This run uses the ASAP7 PDK with modified .lib files. The gates' delay, capacitance and power values were changed, so the results differ from those of the original ASAP7. The other PDK files (.lef, .gds, wire RC) are unchanged.

`src/rtl/bcd_counter_n.sv`:
```
// bcd_counter_n: N-digit packed-BCD up/down counter with synchronous load,
// count enable, terminal-count decode and wrap or saturate behaviour at the
// ends. All stepping is done digit by digit in BCD; no binary count exists.
module bcd_counter_n #(
  parameter int DIGITS    = 3,
  parameter int MAX_COUNT = 999,
  parameter bit WRAP      = 1'b1
) (
  input  logic                  clk,
  input  logic                  rst,
  input  logic                  en,
  input  logic                  up,
  input  logic                  load,
  input  logic [4*DIGITS-1:0]   load_val,
  output logic [4*DIGITS-1:0]   bcd_out,
  output logic                  done,
  output logic                  zero,
  output logic                  carry,
  output logic                  err
);

  localparam int W = 4 * DIGITS;

  // Elaboration-time conversion of the decimal terminal value to packed BCD.
  function automatic logic [W-1:0] to_bcd(input int value);
    logic [W-1:0] r;
    int           v;
    r = '0;
    v = value;
    for (int i = 0; i < DIGITS; i++) begin
      r[4*i +: 4] = 4'(v % 10);
      v = v / 10;
    end
    return r;
  endfunction

  localparam logic [W-1:0] MAX_BCD = to_bcd(MAX_COUNT);

  // True when every nibble holds a legal decimal digit.
  function automatic logic bcd_valid(input logic [W-1:0] v);
    logic ok;
    ok = 1'b1;
    for (int i = 0; i < DIGITS; i++) begin
      ok = ok & (v[4*i +: 4] <= 4'd9);
    end
    return ok;
  endfunction

  // Ripple a +1 through the digits: 9 rolls to 0 and carries onward.
  function automatic logic [W-1:0] bcd_inc(input logic [W-1:0] v);
    logic [W-1:0] r;
    logic         c;
    r = v;
    c = 1'b1;
    for (int i = 0; i < DIGITS; i++) begin
      if (c && (v[4*i +: 4] == 4'd9)) begin
        r[4*i +: 4] = 4'd0;
      end else if (c) begin
        r[4*i +: 4] = v[4*i +: 4] + 4'd1;
        c = 1'b0;
      end else begin
        r[4*i +: 4] = v[4*i +: 4];
      end
    end
    return r;
  endfunction

  // Ripple a -1 through the digits: 0 rolls to 9 and borrows onward.
  function automatic logic [W-1:0] bcd_dec(input logic [W-1:0] v);
    logic [W-1:0] r;
    logic         b;
    r = v;
    b = 1'b1;
    for (int i = 0; i < DIGITS; i++) begin
      if (b && (v[4*i +: 4] == 4'd0)) begin
        r[4*i +: 4] = 4'd9;
      end else if (b) begin
        r[4*i +: 4] = v[4*i +: 4] - 4'd1;
        b = 1'b0;
      end else begin
        r[4*i +: 4] = v[4*i +: 4];
      end
    end
    return r;
  endfunction

  logic [W-1:0] count_r;
  logic [W-1:0] count_s;
  logic         carry_r;
  logic         carry_s;
  logic         err_r;
  logic         err_s;

  // Next-state selection: load beats count, count beats hold.
  always_comb begin
    count_s = count_r;
    carry_s = 1'b0;
    err_s   = 1'b0;
    if (load) begin
      if (bcd_valid(load_val) && (load_val <= MAX_BCD)) begin
        count_s = load_val;
      end else begin
        err_s = 1'b1;
      end
    end else if (en) begin
      if (up) begin
        if (count_r == MAX_BCD) begin
          if (WRAP) begin
            count_s = '0;
            carry_s = 1'b1;
          end else begin
            count_s = count_r;
          end
        end else begin
          count_s = bcd_inc(count_r);
        end
      end else begin
        if (count_r == '0) begin
          if (WRAP) begin
            count_s = MAX_BCD;
            carry_s = 1'b1;
          end else begin
            count_s = count_r;
          end
        end else begin
          count_s = bcd_dec(count_r);
        end
      end
    end else begin
      count_s = count_r;
    end
  end

  // Count and pulse registers with asynchronous clear.
  always_ff @(posedge clk or posedge rst) begin
    if (rst) begin
      count_r <= '0;
      carry_r <= 1'b0;
      err_r   <= 1'b0;
    end else begin
      count_r <= count_s;
      carry_r <= carry_s;
      err_r   <= err_s;
    end
  end

  assign bcd_out = count_r;
  assign carry   = carry_r;
  assign err     = err_r;
  assign done    = (count_r == MAX_BCD);
  assign zero    = (count_r == '0);

endmodule

```
`config.mk`:
```
export PLATFORM = asap7
export DESIGN_NAME = bcd_counter_n
export DESIGN_NICKNAME = d
export VERILOG_FILES = /design/src/rtl/bcd_counter_n.sv
export SDC_FILE = /design/constraint.sdc
export NUM_CORES = 1
export LEC_CHECK = 0
export ABC_AREA = 1
export BUFFER_PORTS_ARGS = -buffer_cell BUFx2_ASAP7_75t_R
export CORE_ASPECT_RATIO = 0.6
export CORE_MARGIN = 1.2
export CORE_UTILIZATION = 45
export CORNER = TC
export CTS_CLUSTER_SIZE = 24
export DETAILED_ROUTE_END_ITERATION = 10
export GPL_ROUTABILITY_DRIVEN = 0
export PLACE_DENSITY = 0.67
export SKIP_LAST_GASP = 1
export SYNTH_ARGS = -nofsm -noshare
export SYNTH_HDL_FRONTEND = slang
export SYNTH_SLANG_ARGS = --single-unit
export TC_NLDM_LIB_FILES = /design/modified/asap7sc7p5t_AO_RVT_TT_nldm_211120.lib /design/modified/asap7sc7p5t_INVBUF_RVT_TT_nldm_220122.lib /design/modified/asap7sc7p5t_OA_RVT_TT_nldm_211120.lib /design/modified/asap7sc7p5t_SIMPLE_RVT_TT_nldm_211120.lib /design/modified/asap7sc7p5t_SEQ_RVT_TT_nldm_220123.lib
```
`constraint.sdc`:
```
# times in ps, capacitances in fF
create_clock -name clk -period 262 [get_ports clk]
set_input_delay 52.4 -clock clk [delete_from_list [all_inputs] [get_ports clk]]
set_output_delay 52.4 -clock clk [all_outputs]
set_load 5 [all_outputs]
```
`asap7_excerpts/config.mk`:
```
# From asap7/config.mk (excerpt)
# A value set with ?= is a default, which the design's own settings replace.
export DONT_USE_CELLS          = *x1p*_ASAP7* *xp*_ASAP7*
export DONT_USE_CELLS          += SDF* ICG*
export IO_PLACER_H             ?= M4
export IO_PLACER_V             ?= M5
export MIN_ROUTING_LAYER       ?= M2
export MIN_CLK_ROUTING_LAYER   ?= M4
export MAX_ROUTING_LAYER       ?= M7
```
`asap7_excerpts/tech.lef`:
```
# From asap7/lef/asap7_tech_1x_201209.lef (excerpt)
LAYER M1
  TYPE ROUTING ;
  DIRECTION VERTICAL ;
  PITCH 0.036 ;
  WIDTH 0.018 ;
END M1
LAYER M2
  TYPE ROUTING ;
  DIRECTION HORIZONTAL ;
  WIDTH 0.018 ;
  PITCH 0.045 0.036 ;
END M2
LAYER M3
  TYPE ROUTING ;
  DIRECTION VERTICAL ;
  PITCH 0.036 ;
  WIDTH 0.018 ;
END M3
LAYER M4
  TYPE ROUTING ;
  DIRECTION HORIZONTAL ;
  PITCH 0.048 ;
  WIDTH 0.024 ;
END M4
LAYER M5
  TYPE ROUTING ;
  DIRECTION VERTICAL ;
  PITCH 0.048 ;
  WIDTH 0.024 ;
END M5
LAYER M6
  TYPE ROUTING ;
  DIRECTION HORIZONTAL ;
  PITCH 0.064 ;
  WIDTH 0.032 ;
END M6
LAYER M7
  TYPE ROUTING ;
  DIRECTION VERTICAL ;
  PITCH 0.064 ;
  WIDTH 0.032 ;
  TYPE ROUTING ;
  DIRECTION VERTICAL ;
END M7
# From asap7/lef/asap7sc7p5t_28_R_1x_220121a.lef (excerpt)
SITE asap7sc7p5t
  CLASS CORE ;
  SIZE 0.054 BY 0.270 ;
END asap7sc7p5t
```
`asap7_excerpts/setRC.tcl`:
```
# From asap7/setRC.tcl (excerpt)
# kohm/um and fF/um, for estimates until the routed wires are extracted.
set_layer_rc -layer M2 -resistance 4.62311E-02 -capacitance 1.84542E-01
set_layer_rc -layer M3 -resistance 3.63251E-02 -capacitance 1.53955E-01
set_layer_rc -layer M4 -resistance 2.03083E-02 -capacitance 1.89434E-01
set_layer_rc -layer M5 -resistance 1.93005E-02 -capacitance 1.71593E-01
set_layer_rc -layer M6 -resistance 1.18619E-02 -capacitance 1.76146E-01
set_layer_rc -layer M7 -resistance 1.25311E-02 -capacitance 1.47030E-01
set_wire_rc -signal -resistance 3.23151E-02 -capacitance 1.73323E-01
set_wire_rc -clock -resistance 5.13971E-02 -capacitance 1.44549E-01
```
`asap7_excerpts/modified/cells.lib`:
```
/* modified .lib: these are not the original PDK's values */
/* An excerpt, not the whole library; the values are the modified ones that the flow read. It holds,
   for a selection of cell families, the type with the most instances after synthesis (run 1). Some
   cells of the worst setup path after layout (run 1) are included. Delay tables are given for some
   arcs of that path, cut to the rows and columns near its slews and loads. Further tables are
   examples, with their first few index points only. All files have the units and conditions of the
   first. Everything else is left out. */
/* /design/modified/asap7sc7p5t_AO_RVT_TT_nldm_211120.lib (modified) */
library (asap7sc7p5t_AO_RVT_TT_nldm_211120) {
  delay_model : table_lookup;
  capacitive_load_unit (1,ff);
  leakage_power_unit : "1pW";
  time_unit : "1ps";
  voltage_unit : "1V";
  nom_voltage : 0.7;
  lu_table_template (delay_template_7x7_x1) {
    variable_1 : input_net_transition;
    variable_2 : total_output_net_capacitance;
  }
  power_lut_template (power_template_7x7_x1) {
    variable_1 : input_transition_time;
    variable_2 : total_output_net_capacitance;
  }
  cell (AOI21x1_ASAP7_75t_R) {
    area : 0.11664;
    leakage_power () {
      value : 104.106;
    }
    pin (Y) {
      direction : output;
      function : "(!A1 * !B) + (!A2 * !B)";
      max_capacitance : 23.04;
      timing () {
        related_pin : "A1";
        timing_sense : negative_unate;
        timing_type : combinational;
        cell_rise (delay_template_7x7_x1) {
          index_1 ("5, 10, 20");
          index_2 ("0.36, 0.72");
          values ( \
            "10.1155, 12.0072", \
            "11.6595, 13.5333", \
            "13.9633, 16.219" \
          );
        }
      }
      internal_power () {
        related_pin : "B";
        when : "(!A1 * !A2)";
        rise_power (power_template_7x7_x1) {
          index_1 ("5, 10, 20");
          index_2 ("0.36, 0.72, 1.44");
          values ( \
            "0.263803, 0.267908, 0.272917", \
            "0.257828, 0.262934, 0.267552", \
            "0.257556, 0.257493, 0.259095" \
          );
        }
      }
    }
    pin (A1) {
      direction : input;
      capacitance : 0.756514;
      rise_capacitance : 0.747204;
      fall_capacitance : 0.756514;
    }
    pin (A2) {
      direction : input;
      capacitance : 0.655037;
      rise_capacitance : 0.655037;
      fall_capacitance : 0.654476;
    }
    pin (B) {
      direction : input;
      capacitance : 0.771372;
      rise_capacitance : 0.771372;
      fall_capacitance : 0.770032;
    }
  }
}
/* /design/modified/asap7sc7p5t_INVBUF_RVT_TT_nldm_220122.lib (modified) */
library (asap7sc7p5t_INVBUF_RVT_TT_nldm_211120) {
  lu_table_template (delay_template_7x7_x1) {
    variable_1 : input_net_transition;
    variable_2 : total_output_net_capacitance;
  }
  cell (BUFx3_ASAP7_75t_R) {
    area : 0.08748;
    leakage_power () {
      value : 167.802;
    }
    pin (Y) {
      direction : output;
      function : "A";
      max_capacitance : 92.16;
      timing () {
        related_pin : "A";
        timing_sense : positive_unate;
        timing_type : combinational;
        cell_fall (delay_template_7x7_x1) {
          index_1 ("10, 20, 40, 80");
          index_2 ("1.44, 2.88, 5.76");
          values ( \
            "16.133, 18.0984, 21.4048", \
            "19.3798, 21.328, 24.6161", \
            "24.8412, 26.8907, 30.2878", \
            "32.3858, 34.5907, 38.1859" \
          );
        }
      }
    }
    pin (A) {
      direction : input;
      capacitance : 0.535152;
      rise_capacitance : 0.535152;
      fall_capacitance : 0.535131;
    }
  }
  cell (INVx1_ASAP7_75t_R) {
    area : 0.04374;
    leakage_power () {
      value : 43.485;
    }
    pin (Y) {
      direction : output;
      function : "!A";
      max_capacitance : 46.08;
    }
    pin (A) {
      direction : input;
      capacitance : 0.409152;
      rise_capacitance : 0.409152;
      fall_capacitance : 0.408967;
    }
  }
  cell (INVx4_ASAP7_75t_R) {
    area : 0.08748;
    pin (Y) {
      direction : output;
      function : "!A";
      max_capacitance : 184.32;
      timing () {
        related_pin : "A";
        timing_sense : negative_unate;
        timing_type : combinational;
        cell_rise (delay_template_7x7_x1) {
          index_1 ("5, 10, 20");
          index_2 ("2.88, 5.76");
          values ( \
            "6.48849, 9.39724", \
            "8.28777, 11.1896", \
            "11.0302, 14.8001" \
          );
        }
      }
    }
    pin (A) {
      direction : input;
      capacitance : 1.54206;
      rise_capacitance : 1.54183;
      fall_capacitance : 1.54206;
    }
  }
}
/* /design/modified/asap7sc7p5t_OA_RVT_TT_nldm_211120.lib (modified) */
library (asap7sc7p5t_OA_RVT_TT_nldm_211120) {
  lu_table_template (delay_template_7x7_x1) {
    variable_1 : input_net_transition;
    variable_2 : total_output_net_capacitance;
  }
  cell (OAI21x1_ASAP7_75t_R) {
    area : 0.11664;
    leakage_power () {
      value : 114.87;
    }
    pin (Y) {
      direction : output;
      function : "(!A1 * !A2) + (!B)";
      max_capacitance : 46.08;
      timing () {
        related_pin : "A1";
        timing_sense : negative_unate;
        timing_type : combinational;
        cell_rise (delay_template_7x7_x1) {
          index_1 ("5, 10");
          index_2 ("0.72, 1.44");
          values ( \
            "14.8775, 18.9812", \
            "17.062, 21.2069" \
          );
        }
      }
    }
    pin (A1) {
      direction : input;
      capacitance : 0.767556;
      rise_capacitance : 0.767556;
      fall_capacitance : 0.756965;
    }
    pin (A2) {
      direction : input;
      capacitance : 0.657223;
      rise_capacitance : 0.657223;
      fall_capacitance : 0.657171;
    }
    pin (B) {
      direction : input;
      capacitance : 0.862976;
      rise_capacitance : 0.861499;
      fall_capacitance : 0.862976;
    }
  }
}
/* /design/modified/asap7sc7p5t_SIMPLE_RVT_TT_nldm_211120.lib (modified) */
library (asap7sc7p5t_SIMPLE_RVT_TT_nldm_211120) {
  lu_table_template (delay_template_7x7_x1) {
    variable_1 : input_net_transition;
    variable_2 : total_output_net_capacitance;
  }
  power_lut_template (power_template_7x7_x1) {
    variable_1 : input_transition_time;
    variable_2 : total_output_net_capacitance;
  }
  cell (AND2x2_ASAP7_75t_R) {
    area : 0.08748;
    leakage_power () {
      value : 149.786;
    }
    pin (Y) {
      direction : output;
      function : "(A * B)";
      max_capacitance : 92.16;
      timing () {
        related_pin : "A";
        timing_sense : positive_unate;
        timing_type : combinational;
        cell_rise (delay_template_7x7_x1) {
          index_1 ("5, 10");
          index_2 ("1.44, 2.88");
          values ( \
            "29.2362, 34.6273", \
            "31.0586, 36.4335" \
          );
        }
      }
    }
    pin (A) {
      direction : input;
      capacitance : 0.454326;
      rise_capacitance : 0.454326;
      fall_capacitance : 0.441897;
    }
    pin (B) {
      direction : input;
      capacitance : 0.494743;
      rise_capacitance : 0.494463;
      fall_capacitance : 0.494743;
    }
  }
  cell (NAND2x1_ASAP7_75t_R) {
    area : 0.08748;
    leakage_power () {
      value : 65.6896;
    }
    pin (Y) {
      direction : output;
      function : "(!A) + (!B)";
      max_capacitance : 46.08;
      timing () {
        related_pin : "A";
        timing_sense : negative_unate;
        timing_type : combinational;
        cell_rise (delay_template_7x7_x1) {
          index_1 ("10, 20, 40, 80");
          index_2 ("0.72, 1.44, 2.88");
          values ( \
            "19.1061, 23.9433, 33.0476", \
            "24.8861, 29.6321, 38.8492", \
            "33.7038, 40.0061, 50.7894", \
            "46.1221, 55.059, 69.4443" \
          );
        }
      }
    }
    pin (A) {
      direction : input;
      capacitance : 0.980281;
      rise_capacitance : 0.980281;
      fall_capacitance : 0.944431;
    }
    pin (B) {
      direction : input;
      capacitance : 0.980428;
      rise_capacitance : 0.978955;
      fall_capacitance : 0.980428;
    }
  }
  cell (NOR2x1_ASAP7_75t_R) {
    area : 0.08748;
    leakage_power () {
      value : 73.0359;
    }
    pin (Y) {
      direction : output;
      function : "(!A * !B)";
      max_capacitance : 46.08;
      timing () {
        related_pin : "A";
        timing_sense : negative_unate;
        timing_type : combinational;
        cell_fall (delay_template_7x7_x1) {
          index_1 ("40, 80");
          index_2 ("0.72, 1.44, 2.88");
          values ( \
            "17.9281, 21.77, 27.7843", \
            "24.2415, 29.1144, 37.4204" \
          );
        }
      }
      internal_power () {
        related_pin : "B";
        rise_power (power_template_7x7_x1) {
          index_1 ("5, 10");
          index_2 ("0.72, 1.44, 2.88");
          values ( \
            "0.148253, 0.151158, 0.153246", \
            "0.143552, 0.148023, 0.149263" \
          );
        }
      }
    }
    pin (A) {
      direction : input;
      capacitance : 0.761034;
      rise_capacitance : 0.732445;
      fall_capacitance : 0.761034;
    }
    pin (B) {
      direction : input;
      capacitance : 0.773057;
      rise_capacitance : 0.773057;
      fall_capacitance : 0.77118;
    }
  }
  cell (OR3x1_ASAP7_75t_R) {
    area : 0.08748;
    leakage_power () {
      value : 66.187;
    }
    pin (Y) {
      direction : output;
      function : "(A) + (B) + (C)";
      max_capacitance : 46.08;
      timing () {
        related_pin : "A";
        timing_sense : positive_unate;
        timing_type : combinational;
        cell_rise (delay_template_7x7_x1) {
          index_1 ("5, 10, 20");
          index_2 ("0.72, 1.44");
          values ( \
            "10.9099, 13.4193", \
            "12.2839, 14.7886", \
            "14.6414, 17.1522" \
          );
        }
      }
    }
    pin (A) {
      direction : input;
      capacitance : 0.443632;
      rise_capacitance : 0.443632;
      fall_capacitance : 0.442059;
    }
    pin (B) {
      direction : input;
      capacitance : 0.414797;
      rise_capacitance : 0.406307;
      fall_capacitance : 0.414797;
    }
    pin (C) {
      direction : input;
      capacitance : 0.415011;
      rise_capacitance : 0.40573;
      fall_capacitance : 0.415011;
    }
  }
  cell (TIEHIx1_ASAP7_75t_R) {
    area : 0.04374;
    leakage_power () {
      value : 0.94698;
    }
    pin (H) {
      direction : output;
      function : "1";
    }
  }
  cell (XOR2x2_ASAP7_75t_R) {
    area : 0.16038;
    leakage_power () {
      value : 301.512;
    }
    pin (Y) {
      direction : output;
      function : "(A * !B) + (!A * B)";
      max_capacitance : 92.16;
      timing () {
        related_pin : "A";
        timing_sense : positive_unate;
        timing_type : combinational;
        when : "!B";
        cell_rise (delay_template_7x7_x1) {
          index_1 ("5, 10");
          index_2 ("1.44, 2.88");
          values ( \
            "28.4447, 33.2688", \
            "29.9343, 34.7551" \
          );
        }
      }
    }
    pin (A) {
      direction : input;
      capacitance : 0.709044;
      rise_capacitance : 0.646143;
      fall_capacitance : 0.709044;
    }
    pin (B) {
      direction : input;
      capacitance : 0.748464;
      rise_capacitance : 0.748464;
      fall_capacitance : 0.742539;
    }
  }
}
/* /design/modified/asap7sc7p5t_SEQ_RVT_TT_nldm_220123.lib (modified) */
library (asap7sc7p5t_SEQ_RVT_TT_nldm_220123) {
  lu_table_template (delay_template_7x7) {
    variable_1 : input_net_transition;
    variable_2 : total_output_net_capacitance;
  }
  power_lut_template (passive_power_template_7x1) {
    variable_1 : input_transition_time;
  }
  cell (DFFASRHQNx1_ASAP7_75t_R) {
    area : 0.37908;
    leakage_power () {
      value : 378.007;
    }
    pin (QN) {
      direction : output;
      function : "IQN";
      max_capacitance : 46.08;
      timing () {
        related_pin : "CLK";
        timing_sense : non_unate;
        timing_type : rising_edge;
        cell_fall (delay_template_7x7) {
          index_1 ("10, 20, 40");
          index_2 ("1.44, 2.88, 5.76");
          values ( \
            "79.611, 91.6974, 109.558", \
            "84.0785, 96.1672, 114.031", \
            "91.6129, 103.705, 121.575" \
          );
        }
      }
    }
    pin (CLK) {
      direction : input;
      capacitance : 0.45827;
      rise_capacitance : 0.45827;
      fall_capacitance : 0.456485;
      internal_power () {
        when : "(!D * !RESETN * !SETN * !QN)";
        rise_power (passive_power_template_7x1) {
          index_1 ("5, 10, 20");
          values ( \
            "0.165549, 0.163747, 0.160721" \
          );
        }
      }
    }
    pin (D) {
      direction : input;
      capacitance : 0.556062;
      rise_capacitance : 0.556062;
      fall_capacitance : 0.553167;
    }
    pin (RESETN) {
      direction : input;
      capacitance : 0.732392;
      rise_capacitance : 0.732392;
      fall_capacitance : 0.729951;
    }
    pin (SETN) {
      direction : input;
      capacitance : 1.06866;
      rise_capacitance : 1.06647;
      fall_capacitance : 1.06866;
    }
    ff (IQN,IQNN) {
      clear : "!SETN";
      clocked_on : "CLK";
      next_state : "!D";
      preset : "!RESETN";
    }
  }
}
```
Results with the modified .lib:
======== Cells and area after synthesis (run 1), for the excerpt's cell types ========
instances and area
  cell type         count  area (um^2)
  NOR2x1            45     3.937
  INVx1             25     1.094
  AOI21x1           20     2.333
  DFFASRHQNx1       14     5.307
  OR3x1             9      0.787
  XOR2x2            8      1.283
  OAI21x1           7      0.816
  NAND2x1           5      0.437
  AND2x2            4      0.350
  BUFx3             2      0.175
  INVx4             2      0.175
  TIEHIx1           1      0.044
  other types (15)  53     5.905
  all cells         195    22.643

======== Worst setup path after layout (run 1), arc by arc ========
With extracted wires. A load is pins plus wire; the timer also models wire resistance, so a delay can differ from the table's value at that load.
launch
  path type ............................... register to output
  launch clock arrival .................... 37.8 ps
arcs
  cell type    arc        transitions   wire delay to the input (ps)  input slew (ps)  fanout  load (fF)  cell delay (ps)  arrival at the output (ps)
  DFFASRHQNx1  CLK to QN  rise to fall  0.0                           24.4             2       1.68       87.7             125.5
  NAND2x1      A to Y     fall to rise  0.2                           39.5             2       1.65       41.3             166.9
  NOR2x1       A to Y     rise to fall  0.2                           43.3             2       1.26       21.4             188.5
  BUFx3        A to Y     fall to fall  0.0                           21.1             1       1.57       19.8             208.4
  INVx4        A to Y     fall to rise  0.1                           7.4              2       2.96       7.4              215.8
  NOR3x2       A to Y     rise to fall  0.2                           8.9              2       2.11       11.1             227.1
  BUFx6f       A to Y     fall to fall  0.4                           18.8             1       5.14       19.6             247.1
at the end point
  data arrival time ....................... 247.6 ps
  data required time ...................... 209.6 ps
  slack ................................... -38.0 ps

Results with the modified .lib:
==> results of run 1 <==
worst reg2reg max path, stage by stage (launching register included):
cell	delay (ps)
DFFASRHQNx1	88
NAND2x1	41
BUFx3	23
NOR2x2	10
BUFx3	15
AOI21x1	16
NOR2x1	17
INVx2	16
BUFx3	18
NOR3x1	11
AOI21x1	17
per-stage QoR:
stage                     power (uW)  area (sq um)
after global routing             383          31.0
after detailed placement         314          29.1
final                            363          31.0
after CTS                        353          30.1
after global placement           312          29.1
after floorplan                  245          23.4
kinds of logic after synthesis:
logic type	after synthesis
xor gates and xnor gates	8
DFF	14
AOI/OAI and AO/OA	40
other	1
buffers and inverters	47
and+or+nand+nor	85
placed cells by master (no fill, tap or decap), types with 8 or more instances in the layout:
cell type    count
DFFASRHQNx1     14
OR3x1            9
BUFx2           31
AOI21x1         20
TIEHIx1         14
NOR2x1          42
INVx2           18
BUFx3           48
INVx1           19
XOR2x2           8
power groups by stage:
| stage | registers [uW] | clock network (uW) | logic [uW] |
|---|---|---|---|
| after global routing | 62.0 | 38.1 | 283 |
| final | 60.5 | 35.8 | 267 |
| after detailed placement | 61.6 | 0 | 252 |
| after global placement | 61.4 | 0 | 251 |
| after floorplan | 67.9 | 0 | 177 |
| after CTS | 60.4 | 35.6 | 257 |
cell type report:
| class | instances | area, sq um | share of cell area (%) |
|---|---|---|---|
| multi-input cells | 133 | 14.8 | 47.6 |
| repair buffers | 79 | 6.65 | 21.4 |
| flip-flops and latches | 14 | 5.31 | 17.1 |
| inverters | 41 | 2.22 | 7.15 |
| well taps | 38 | 1.11 | 3.57 |
| tie cells | 14 | 0.612 | 1.98 |
| clock buffers | 4 | 0.335 | 1.08 |
final timing paths:
path	slack, ps	cells after the start	from	end
worst max-delay path	-38	6	bcd_out[6]$_DFFE_PP0P_	zero
worst min-delay path	23	2	rst	carry$_DFF_PP0_
worst max register to register	-31	10	bcd_out[6]$_DFFE_PP0P_	bcd_out[10]$_DFFE_PP0P_
worst min register to register	88	2	bcd_out[1]$_DFFE_PP0P_	bcd_out[1]$_DFFE_PP0P_
max in group asynchronous	207	2	rst	bcd_out[10]$_DFFE_PP0P_
min in group clk	31	3	load_val[1]	bcd_out[1]$_DFFE_PP0P_
metal layers:
metal	vias up	track usage [%]	routed length, um
M7	-	0	0
M4	13	2.22	57
M5	0	1.83	16
M6	0	0	0
M3	114	12.6	213
M1	769	-	-
M2	998	18.3	223
flip-flops by register name, indices dropped and copies added (netlist names):
name     flops
carry        1
bcd_out     12
err          1
repair_timing:
action / in CTS / in global routing
pin swaps: 7 / 6
resized for setup: 10 / 7
setup endpoints to repair: 6 / 13
hold endpoints to repair: 0 / 0
setup buffers: 5 / 8
==> summary by stage, run 1 <==
STA
The worst clock skew is 2.54 ps. The post-route clock period utilization is 114%. The final critical-path setup slack is -38.0 ps. The relative slew slack is 60.1%.

Static timing analysis puts the maximum clock frequency at 3.33 GHz. Counting I/O delays and the setup requirement, the final critical path takes 300 ps. Setup repair after global routing could not meet its margin everywhere. The transition time at the pin with the least slew margin is 128 ps. The summed negative setup slack over all endpoints is -205 ps. The number of max-slew violations in the final report is 0. Across all hold checks on the routed design, the worst slack comes to 23.1 ps. The count of final hold-check violations is 0. Setup violations remaining at the end of the flow were counted as 8.

Floorplanning
The area of the die is 91.2 sq um. The initial utilization of the core area, before any placement, comes to 48.7%. The number of rows in the core area is 19. Measured along the x axis, the die boundary spans 11.6 um.

The area of the core is 46.5 sq um. 33 I/O pins were placed. The die height is 7.89 um.

Clock network
The number of buffers inserted for hold repair after clock tree synthesis is 0. TritonCTS built the clock tree. CTS built an H-tree with a depth of 1. TritonCTS created 3 clock buffers.

Clock-pin slew was measured on the worst setup and hold paths at 25 ps. The number of buffers on the longest clock path is 2. The total number of clock tree sinks is 14. The clock latency on the worst-skew pair is 38 ps. The root buffer cell is BUFx2.

Power
For this design the total switching power over the nets is 183 uW. VDD sags by at most 3.57 mV. Summed over all cells, the static leakage comes to 0.0209 uW. The net switching share of the total power is 50.3%. The internal power is 180 uW. The power per cell area is 11700 nW/um^2.

The clock network fraction of design power is 9.9%. The sequential power share is 16.7%. The logic gate share of total power is 73.5%.

Route
The routed layout has 1894 vias. The detailed router's first-iteration violation count is 22. The detailed-routing iteration count for the pre-antenna-repair pass is 3.

The routed via count divided by cell count is 5.86. The residual antenna-violating net count after detailed routing is 0. The wire length per cell after detailed routing is 1.58 um. The routed design has 510 um of wire. The residual DRC count is 0.

Cells and area
After the last flow step, the layout net total stands at 303. Cells with a size suffix above 1 make up 47.4% of the layout. Once layout is complete, the utilization of the core stands at 66.6%. Relative to the synthesized area, the layout overhead comes to 36.9%. After the flow finishes, the layout carries non-filler instances totaling 323. Fill cells in the final layout number 283.

The antenna diode instance count is 0.

Yosys
The summed instance area of the synthesized netlist is 22.6 sq um. Averaged over all synthesized cells, the footprint is 0.116 sq um. Of the post-synthesis cell area, the dominant cell type holds 23.4%. The most common cell in the synthesized netlist is NOR2x1.

The most common flop cell mapped by yosys is DFFASRHQNx1. Yosys attributes the largest share of cell area to DFFASRHQNx1, NOR2x1, AOI21x1. The number of warnings reported in the yosys synthesis log is 1.

The synthesized-area fraction occupied by and/or/nand/nor cells is 37.5%. The synthesized design contains 14 register bits. Summing the areas of all xor and xnor instances in the mapped netlist gives 5.67% of the synthesized area. The biggest area contributor in the post-synthesis netlist is DFFASRHQNx1.

The share of synthesized registers carrying an async set or reset is 100%. Summing the areas of all compound-gate instances in the mapped netlist gives 20.7% of the synthesized area. After technology mapping, the gate count stands at 195. Sequential cells were found to cover 23.4% of the synthesized design area.

The arithmetic-cell share of the synthesized area counting full adders, half adders and majority gates is 0%. The main combinational cell family by area after synthesis is simple AND/OR/NAND/NOR gates. After synthesis, the netlist uses 27 different library cells.

Counting instances in the post-synthesis netlist gives the leading cell types as NOR2x1, INVx1, AOI21x1.

Worst setup path
The worst setup path is of the reg2out kind. The number of buffers and inverters on the critical path is 3. In this design, the stage delay of the slowest critical-path cell is 88 ps. The startpoint kind of the worst setup timing path is a flop. The critical path goes through NAND2x1 -> NOR2x1 -> BUFx3 -> INVx4 -> NOR3x2 -> BUFx6f.

The arrival time of data at the critical path endpoint is 248 ps. STA classifies the critical path endpoint as an output port. Among cell families on the critical path, the largest total delay comes from flip-flops. In this run the worst path has a maximum fanout of 2.

Data on the critical path is required at its endpoint by 210 ps. On the critical path, the stage with the largest delay is an instance of DFFASRHQNx1.

Placement
Input and output buffers added on the ports amount to 32. The HPWL after detailed placement is 421 um. Once placement completed, the tool counted placed cells totaling 306. The pre-CTS setup slack is -11.3 ps.

Job
The tool flagged a number of max-cap violations equal to 0.

Status
The final reports fail on setup timing. The run finished, with violations left.

Global routing
The maximum number of pins on one net before global-route repair is 15. The total congestion overflow is 0. The number of global-route vias before repair is 1801. The all-layer global routing usage is 7.19%. The first global-routing pass estimated 832 um of wire.

Hold path
The path type of the worst min-delay path is in2async.
(Power assumes the default switching activity.)
==> inputs of run 2 (changes only) <==
--- a/config.mk
+++ b/config.mk
@@ -6,15 +6,16 @@
 export NUM_CORES = 1
 export LEC_CHECK = 0
 export ABC_AREA = 1
-export BUFFER_PORTS_ARGS = -buffer_cell BUFx2_ASAP7_75t_R
 export CORE_ASPECT_RATIO = 0.6
 export CORE_MARGIN = 1.2
 export CORE_UTILIZATION = 45
 export CORNER = TC
 export CTS_CLUSTER_SIZE = 24
 export DETAILED_ROUTE_END_ITERATION = 10
+export DONT_BUFFER_PORTS = 1
 export GPL_ROUTABILITY_DRIVEN = 0
-export PLACE_DENSITY = 0.67
+export PLACE_DENSITY = 0.6
+export RECOVER_POWER = 100
 export SKIP_LAST_GASP = 1
 export SYNTH_ARGS = -nofsm -noshare
 export SYNTH_HDL_FRONTEND = slang
Results with the modified .lib:
==> summary by stage, run 2 (synthesis results as in run 1) <==
Floorplanning
The area of the core is 46.5 sq um. The number of rows in the core area is 19. The area of the die is 91.2 sq um.

33 I/O pins were placed. Once the floorplan was initialized, standard cells occupied 48.7% of the core. In this run the vertical extent of the chip is 7.89 um. From left edge to right edge, the die measures 11.6 um.

STA
For the pin with the worst max-slew slack, the measured transition is 132 ps. Adding up every negative setup slack in the final design gives -162 ps. Setup repair after global routing could not meet its margin everywhere. The number of max-slew violations in the final report is 0. Measured against its own limit, the worst slew margin works out to 58.7%.

The fmax is 3.36 GHz. The number of failing setup endpoints in the final timing report is 9. For the final database, setup skew stands at 3.45 ps.

In the finished design, the share of the clock period the worst path needs comes to 114%. Hold timing on the final database bottoms out at a slack of 10.2 ps. The final critical-path setup slack is -35.8 ps. The count of final hold-check violations was 0. After layout, the minimum clock period comes to 298 ps.

Status
The final reports fail on setup timing. The run finished, with violations left.

Cells and area
The area occupied by multi-input gates is 14.8 sq um. The number of antenna diodes in the final layout is 0. The total number of nets in the final design is 265.

The most frequent standard cell in the layout excluding fill and tap cells is NOR2x1. The area of all sequential standard cells is 5.31 sq um. With fillers left out, the area of the finished cells amounts to 27.8 sq um. Counting the fill cells in the layout gives 284. The fraction of final layout cells with drive strength greater than 1 is 36.0%. The register with the most flip-flops in the layout has 12 of them. The synthesis-to-finish area growth is 22.9%. Leaving out fill and tap cells, the most frequent cells in the layout are NOR2x1, BUFx3, INVx1, AOI21x1. The final standard cell count with taps included and fillers excluded is 285.

Placement
After detailed placement, the total cell area comes to 26.9 sq um. The estimated wirelength of the detail-placed design is 415 um. In this run, placement finished with an instance count of 275. The count of buffers inserted at the top-level ports is 0.

Worst setup path
The signal on the critical path passes through INVx1 -> OR2x2 -> NOR2x2 -> BUFx3 -> INVx2 -> NOR3x2 -> BUFx6f. The cell family contributing the most delay on the critical path is flip-flops. The arrival time of data at the critical path endpoint is 245 ps. The slowest cell on the critical path is DFFASRHQNx1. The maximum cell stage delay along the critical path is 84 ps. The startpoint kind of the worst setup timing path is a flop. Along the worst path, the maximum fanout reaches 3.

By startpoint and endpoint, the worst setup path is classified as reg2out. The combined buffer and inverter count along the critical path is 4. The most critical setup path has its startpoint at bcd_out[1]$_DFFE_PP0P_.

At the worst endpoint, the required time is 210 ps. The critical path capture point type is an output port. The launch point of the worst reg-to-reg path is bcd_out[6]$_DFFE_PP0P_.

Route
The via count of the routed design is 1762. The routed via count divided by cell count is 6.18. The detail route stage leaves a number of antenna-violating nets equal to 0. The pre-antenna-repair detailed-routing pass consisted of 2 iterations. After detailed routing, the number of remaining DRC violations is 0.

Dividing the detail-routed wire length by the instance count gives 1.79 um. In this run, the number of DRC markers left after iteration 0 of detailed routing was 24. The routed wire length is 509 um.

Power
IR analysis of the VDD net gives a maximum drop of 3.08 mV. The analysis attributes to cell leakage a power of 0.0180 uW. The total chip power is 338 uW. In this run the power density over the cells is 12200 nW/um^2.

Clock network
The root buffer cell is BUFx2. The clock latency on the worst-skew pair is 38 ps. The total number of clock tree sinks is 14. The number of buffers inserted for hold repair after clock tree synthesis is 0. The number of buffers on the longest clock path is 2. The H-tree depth is 1. The number of clock buffers inserted by TritonCTS is 3. The clock transition at the registers of the reported paths is 26 ps. TritonCTS built the clock tree.

Job
Across the run, the number of max-cap violations was 0.

Hold path
The min-delay analysis places its worst path in the category in2async.

Global routing
Entering global routing, the biggest net connects 21 pins. Global routing consumed, on the M4 layer, 3.92% of the routing resources. The number of global-route vias before repair is 1722. Global routing consumed, on the M2 layer, 16.0% of the routing resources. The all-layer global routing usage is 7.19%. The total congestion overflow is 0. The M3 global-route usage is 13.7%. The busiest layer in global routing is M2. The first-pass GRT wire length is 827 um.
-- run 2: cell types whose count changed in the layout (fill, tap and decap cells not counted), sizes merged --
cell | before | now
BUF | 83 | 45
-- run 2: path summary, 6_finish.rpt --
| kind | to | slack [ps] | depth (start not counted) |
|---|---|---|---|
| worst max-delay path | zero | -36 | 7 |
| worst max register to register | bcd_out[11]$_DFFE_PP0P_ | -20 | 9 |
| min in group clk | bcd_out[2]$_DFFE_PP0P_ | 15 | 2 |
| worst min register to register | bcd_out[1]$_DFFE_PP0P_ | 88 | 2 |
| max in group asynchronous | bcd_out[3]$_DFFE_PP0P_ | 221 | 1 |
| worst min-delay path | err$_DFF_PP0_ | 10 | 1 |
-- run 2: stage by stage --
stage | worst slack (ps) | util, %
6_report | -35.8 | 59.8
5_1_grt | -48.5 | 59.8
4_1_cts | -38.7 | 59.9
3_5_place_dp | -6.39 | 57.9
3_3_place_gp | -0.418 | 57.9
2_1_floorplan | -19.0 | -
-- run 2: area by class of cell --
class                   count  share of cell area, %
clock buffers               4                   1.20
inverters                  41                   7.39
multi-input cells         133                   53.1
flip-flops and latches     14                   19.1
well taps                  38                   3.98
tie cells                  14                   2.20
repair buffers             41                   13.1
-- run 2: report_power, final --
group / switching (uW) / internal, uW
sequential: 9.27 / 49.5
clock: 22.4 / 13.5
combinational: 142 / 102
total: 173 / 165
-- run 2: repair_timing --
action                     CTS  global route
pin swaps                    7             8
setup buffers                5             2
setup endpoints to repair    5             9
resized for setup            7             3
-- run 2: worst register-to-register path, stage by stage, from the launching register on --
cell         delay (ps)
DFFASRHQNx1          87
NAND2x1              42
NOR2x1               24
BUFx3                20
AOI21x1              17
NOR2x1               17
BUFx3                19
AOI21x1              11
INVx1                11
OAI21x1              12
-- run 2: per-layer routing --
metal	vias up	wire, um
M4	12	65
M7	-	0
M1	693	-
M5	0	12
M3	102	229
M6	0	0
M2	955	201
==> inputs of run 3 (changes only) <==
--- a/config.mk
+++ b/config.mk
@@ -21,3 +21,4 @@
 export SYNTH_HDL_FRONTEND = slang
 export SYNTH_SLANG_ARGS = --single-unit
 export TC_NLDM_LIB_FILES = /design/modified/asap7sc7p5t_AO_RVT_TT_nldm_211120.lib /design/modified/asap7sc7p5t_INVBUF_RVT_TT_nldm_220122.lib /design/modified/asap7sc7p5t_OA_RVT_TT_nldm_211120.lib /design/modified/asap7sc7p5t_SIMPLE_RVT_TT_nldm_211120.lib /design/modified/asap7sc7p5t_SEQ_RVT_TT_nldm_220123.lib
+export TNS_END_PERCENT = 5
Results with the modified .lib:
==> summary by stage, run 3 (synthesis results as in run 1) <==
Power
The logic gate share of total power is 73.0%. The power per cell area is 12000 nW/um^2. The net switching component of the power is 171 uW. Cell internal power was estimated by the tool at 158 uW. The sequential power share is 17.9%. IR analysis of the VDD net gives a maximum drop of 3.32 mV. The clock network fraction of design power is 9.2%.

Summed over all cells, the static leakage comes to 0.0173 uW. Of the total power, the share spent switching nets is 51.9%.

STA
The count of final hold-check violations is 0. Setup violations remaining at the end of the flow were counted as 9. The final critical path takes up 112% of the cycle. The worst pin sits at a relative slew slack of 60.2%.

The worst path in the final design needs a cycle of 294 ps, including I/O delays and setup. The transition time at the pin with the least slew margin is 127 ps. The number of max-slew violations in the final report is 0.

Setup repair after global routing could not meet its margin everywhere. For this run, the top clock speed supported by timing is 3.40 GHz. Setup slack on the critical path of the routed design comes to -32.4 ps. Across all hold checks on the routed design, the worst slack comes to 10.6 ps.

Clock skew on the completed layout was measured at 3.05 ps.

Worst setup path
In this design, the stage delay of the slowest critical-path cell is 87 ps. Walking the worst path, the cells encountered are NAND2x1 -> NOR2x1 -> BUFx3 -> INVx4 -> NOR3x2 -> BUFx6f. The endpoint identified for the worst register-to-register timing path is bcd_out[8]$_DFFE_PP0P_.

For flop-to-flop paths, the worst setup slack is -13 ps. The worst-path maximum fanout is 2. The startpoint kind of the worst setup timing path is a flop. At the worst endpoint, the arrival time is 242 ps. The critical path starts at bcd_out[5]$_DFFE_PP0P_.

The critical path data required time is 210 ps. The critical path capture point type is an output port. The startpoint-to-endpoint class of the critical path is reg2out. Following the worst setup path forward leads to its endpoint at zero. The slowest cell on the critical path is DFFASRHQNx1.

The worst register-to-register path begins at bcd_out[5]$_DFFE_PP0P_. The cell depth of the worst flop-to-flop path is 8.

Floorplanning
The area of the core is 46.5 sq um. The I/O pin count is 33. In this run the core area contains 19 standard-cell rows. The die is 11.6 um wide. The area of the die is 91.2 sq um. For this configuration, the core starts out at a cell density of 48.7%. The die height is 7.89 um.

Global routing
The number of global-route vias before repair is 1666. Across every metal layer, demand over resource in global routing totals 7.01%. The maximum number of pins on one net before global-route repair is 21. The first-pass GRT wire length is 816 um. The total congestion overflow is 0.

Cells and area
For this run, the share of the core covered by cells in the final layout is 58.7%. The flip-flop count of the largest register after layout is 12. The finished layout holds 281 standard cells, fillers aside.

0 antenna diodes ended up in the layout. At the end of the flow, the number of nets in the layout was 262. The synthesis-to-finish area growth is 20.6%. The top cell types in the final layout, fill and taps aside, are NOR2x1, BUFx3, INVx1, AOI21x1. The most frequent standard cell in the layout excluding fill and tap cells is NOR2x1. In the final layout, the share of cells above drive strength 1 is 33.7%.

Hold path
The worst hold path belongs to the class in2async.

Clock network
The CTS tree is built. The clock reaches the later pin of the worst-skew pair after 38 ps. Clock tree synthesis selected as its root buffer the cell BUFx2. The number of buffers inserted for hold repair after clock tree synthesis is 0.

No sink is reached through more buffers than the 2 on the longest clock path. Clock-pin slew was measured on the worst setup and hold paths at 25 ps. The number of clock buffers inserted by TritonCTS is 3. The H-tree depth is 1.

The total number of clock tree sinks is 14.

Status
The final reports fail on setup timing. The run finished, with violations left.

Placement
In this run, placement finished with an instance count of 273. The pre-CTS setup slack is -7.86 ps. The count of buffers inserted at the top-level ports is 0.

Detailed placement ended at an HPWL of 398 um.

Job
Across the run, the number of max-cap violations was 0.

Route
After detailed routing, the average wire length per cell comes to 1.71 um. The routed wire length is 481 um. The count of nets left with antenna violations once routing finished came out at 0. The routed via count divided by cell count is 6.11.

The pre-antenna-repair detailed-routing pass consisted of 3 iterations. The residual DRC count is 0. The detailed router's first-iteration violation count is 39.

For this block, the via count after detailed routing is 1718.
[run 3: cell count changes in the layout (fill, tap and decap cells not counted)]
cell	change
BUFx3	-1
NOR2x1	+2
INVx2	-2
BUFx2	-1
INVx1	+1
INVx4	+1
NOR2x2	-2
BUFx4f	-1
BUFx6f	-1
[run 3: worst max-delay path: cells and delay by family, from the launching register on]
kind	cells	cell delay, ps
and+or+nand+nor	3	71
buffers and inverters	3	46
DFF	1	87
[run 3: cell type report]
cell class	instances	area, sq um
multi-input cells	133	14.7
well taps	38	1.11
flip-flops and latches	14	5.31
clock buffers	3	0.219
tie cells	14	0.612
fillers	273	19.2
repair buffers	38	3.34
inverters	41	2.07
[run 3: power by group through the flow]
stage / sequential (uW) / combinational [uW] / clock (uW)
after global placement: 60.9 / 236 / 0
after detailed placement: 61.1 / 239 / 0
final: 58.7 / 240 / 30.2
after floorplan: 67.9 / 177 / 0
after global routing: 60.0 / 256 / 32.6
after CTS: 59.7 / 244 / 30.6
[run 3: per-layer routing]
metal  routed length, um  global-route usage [%]  up-vias
M1                     -                       -      686
M2                   210                    16.9      927
M3                   200                    12.5       86
M4                    49                    3.14       19
M5                    20                    1.64        0
M6                     0                       0        0
M7                     0                       0        -
[run 3: worst min-delay path by stage]
stage                     start                      to  slack (ps)  depth (start not counted)
floorplan                   rst  bcd_out[0]$_DFFE_PP0P_          50                          1
global placement            rst         carry$_DFF_PP0_          59                          1
detailed placement          rst         carry$_DFF_PP0_          59                          1
CTS                         rst  bcd_out[9]$_DFFE_PP0P_          12                          1
global route        load_val[2]  bcd_out[2]$_DFFE_PP0P_          13                          2
finish                      rst  bcd_out[2]$_DFFE_PP0P_          11                          1
[run 3: repair_timing]
action | 4_1_cts | 5_1_grt
pin swaps | 3 | 0
resized for setup | 7 | 0
endpoints found under the setup margin | 5 | 12
setup buffers | 5 | 0
[run 3: through the flow]
step,instance area (sq um),total power [uW],setup TNS (ps)
6_report,27.3,329,-110
5_1_grt,27.3,349,-251
4_1_cts,27.5,334,-97.9
3_5_place_dp,26.7,300,-31.2
3_3_place_gp,26.7,297,-28.5
2_1_floorplan,23.4,245,-124
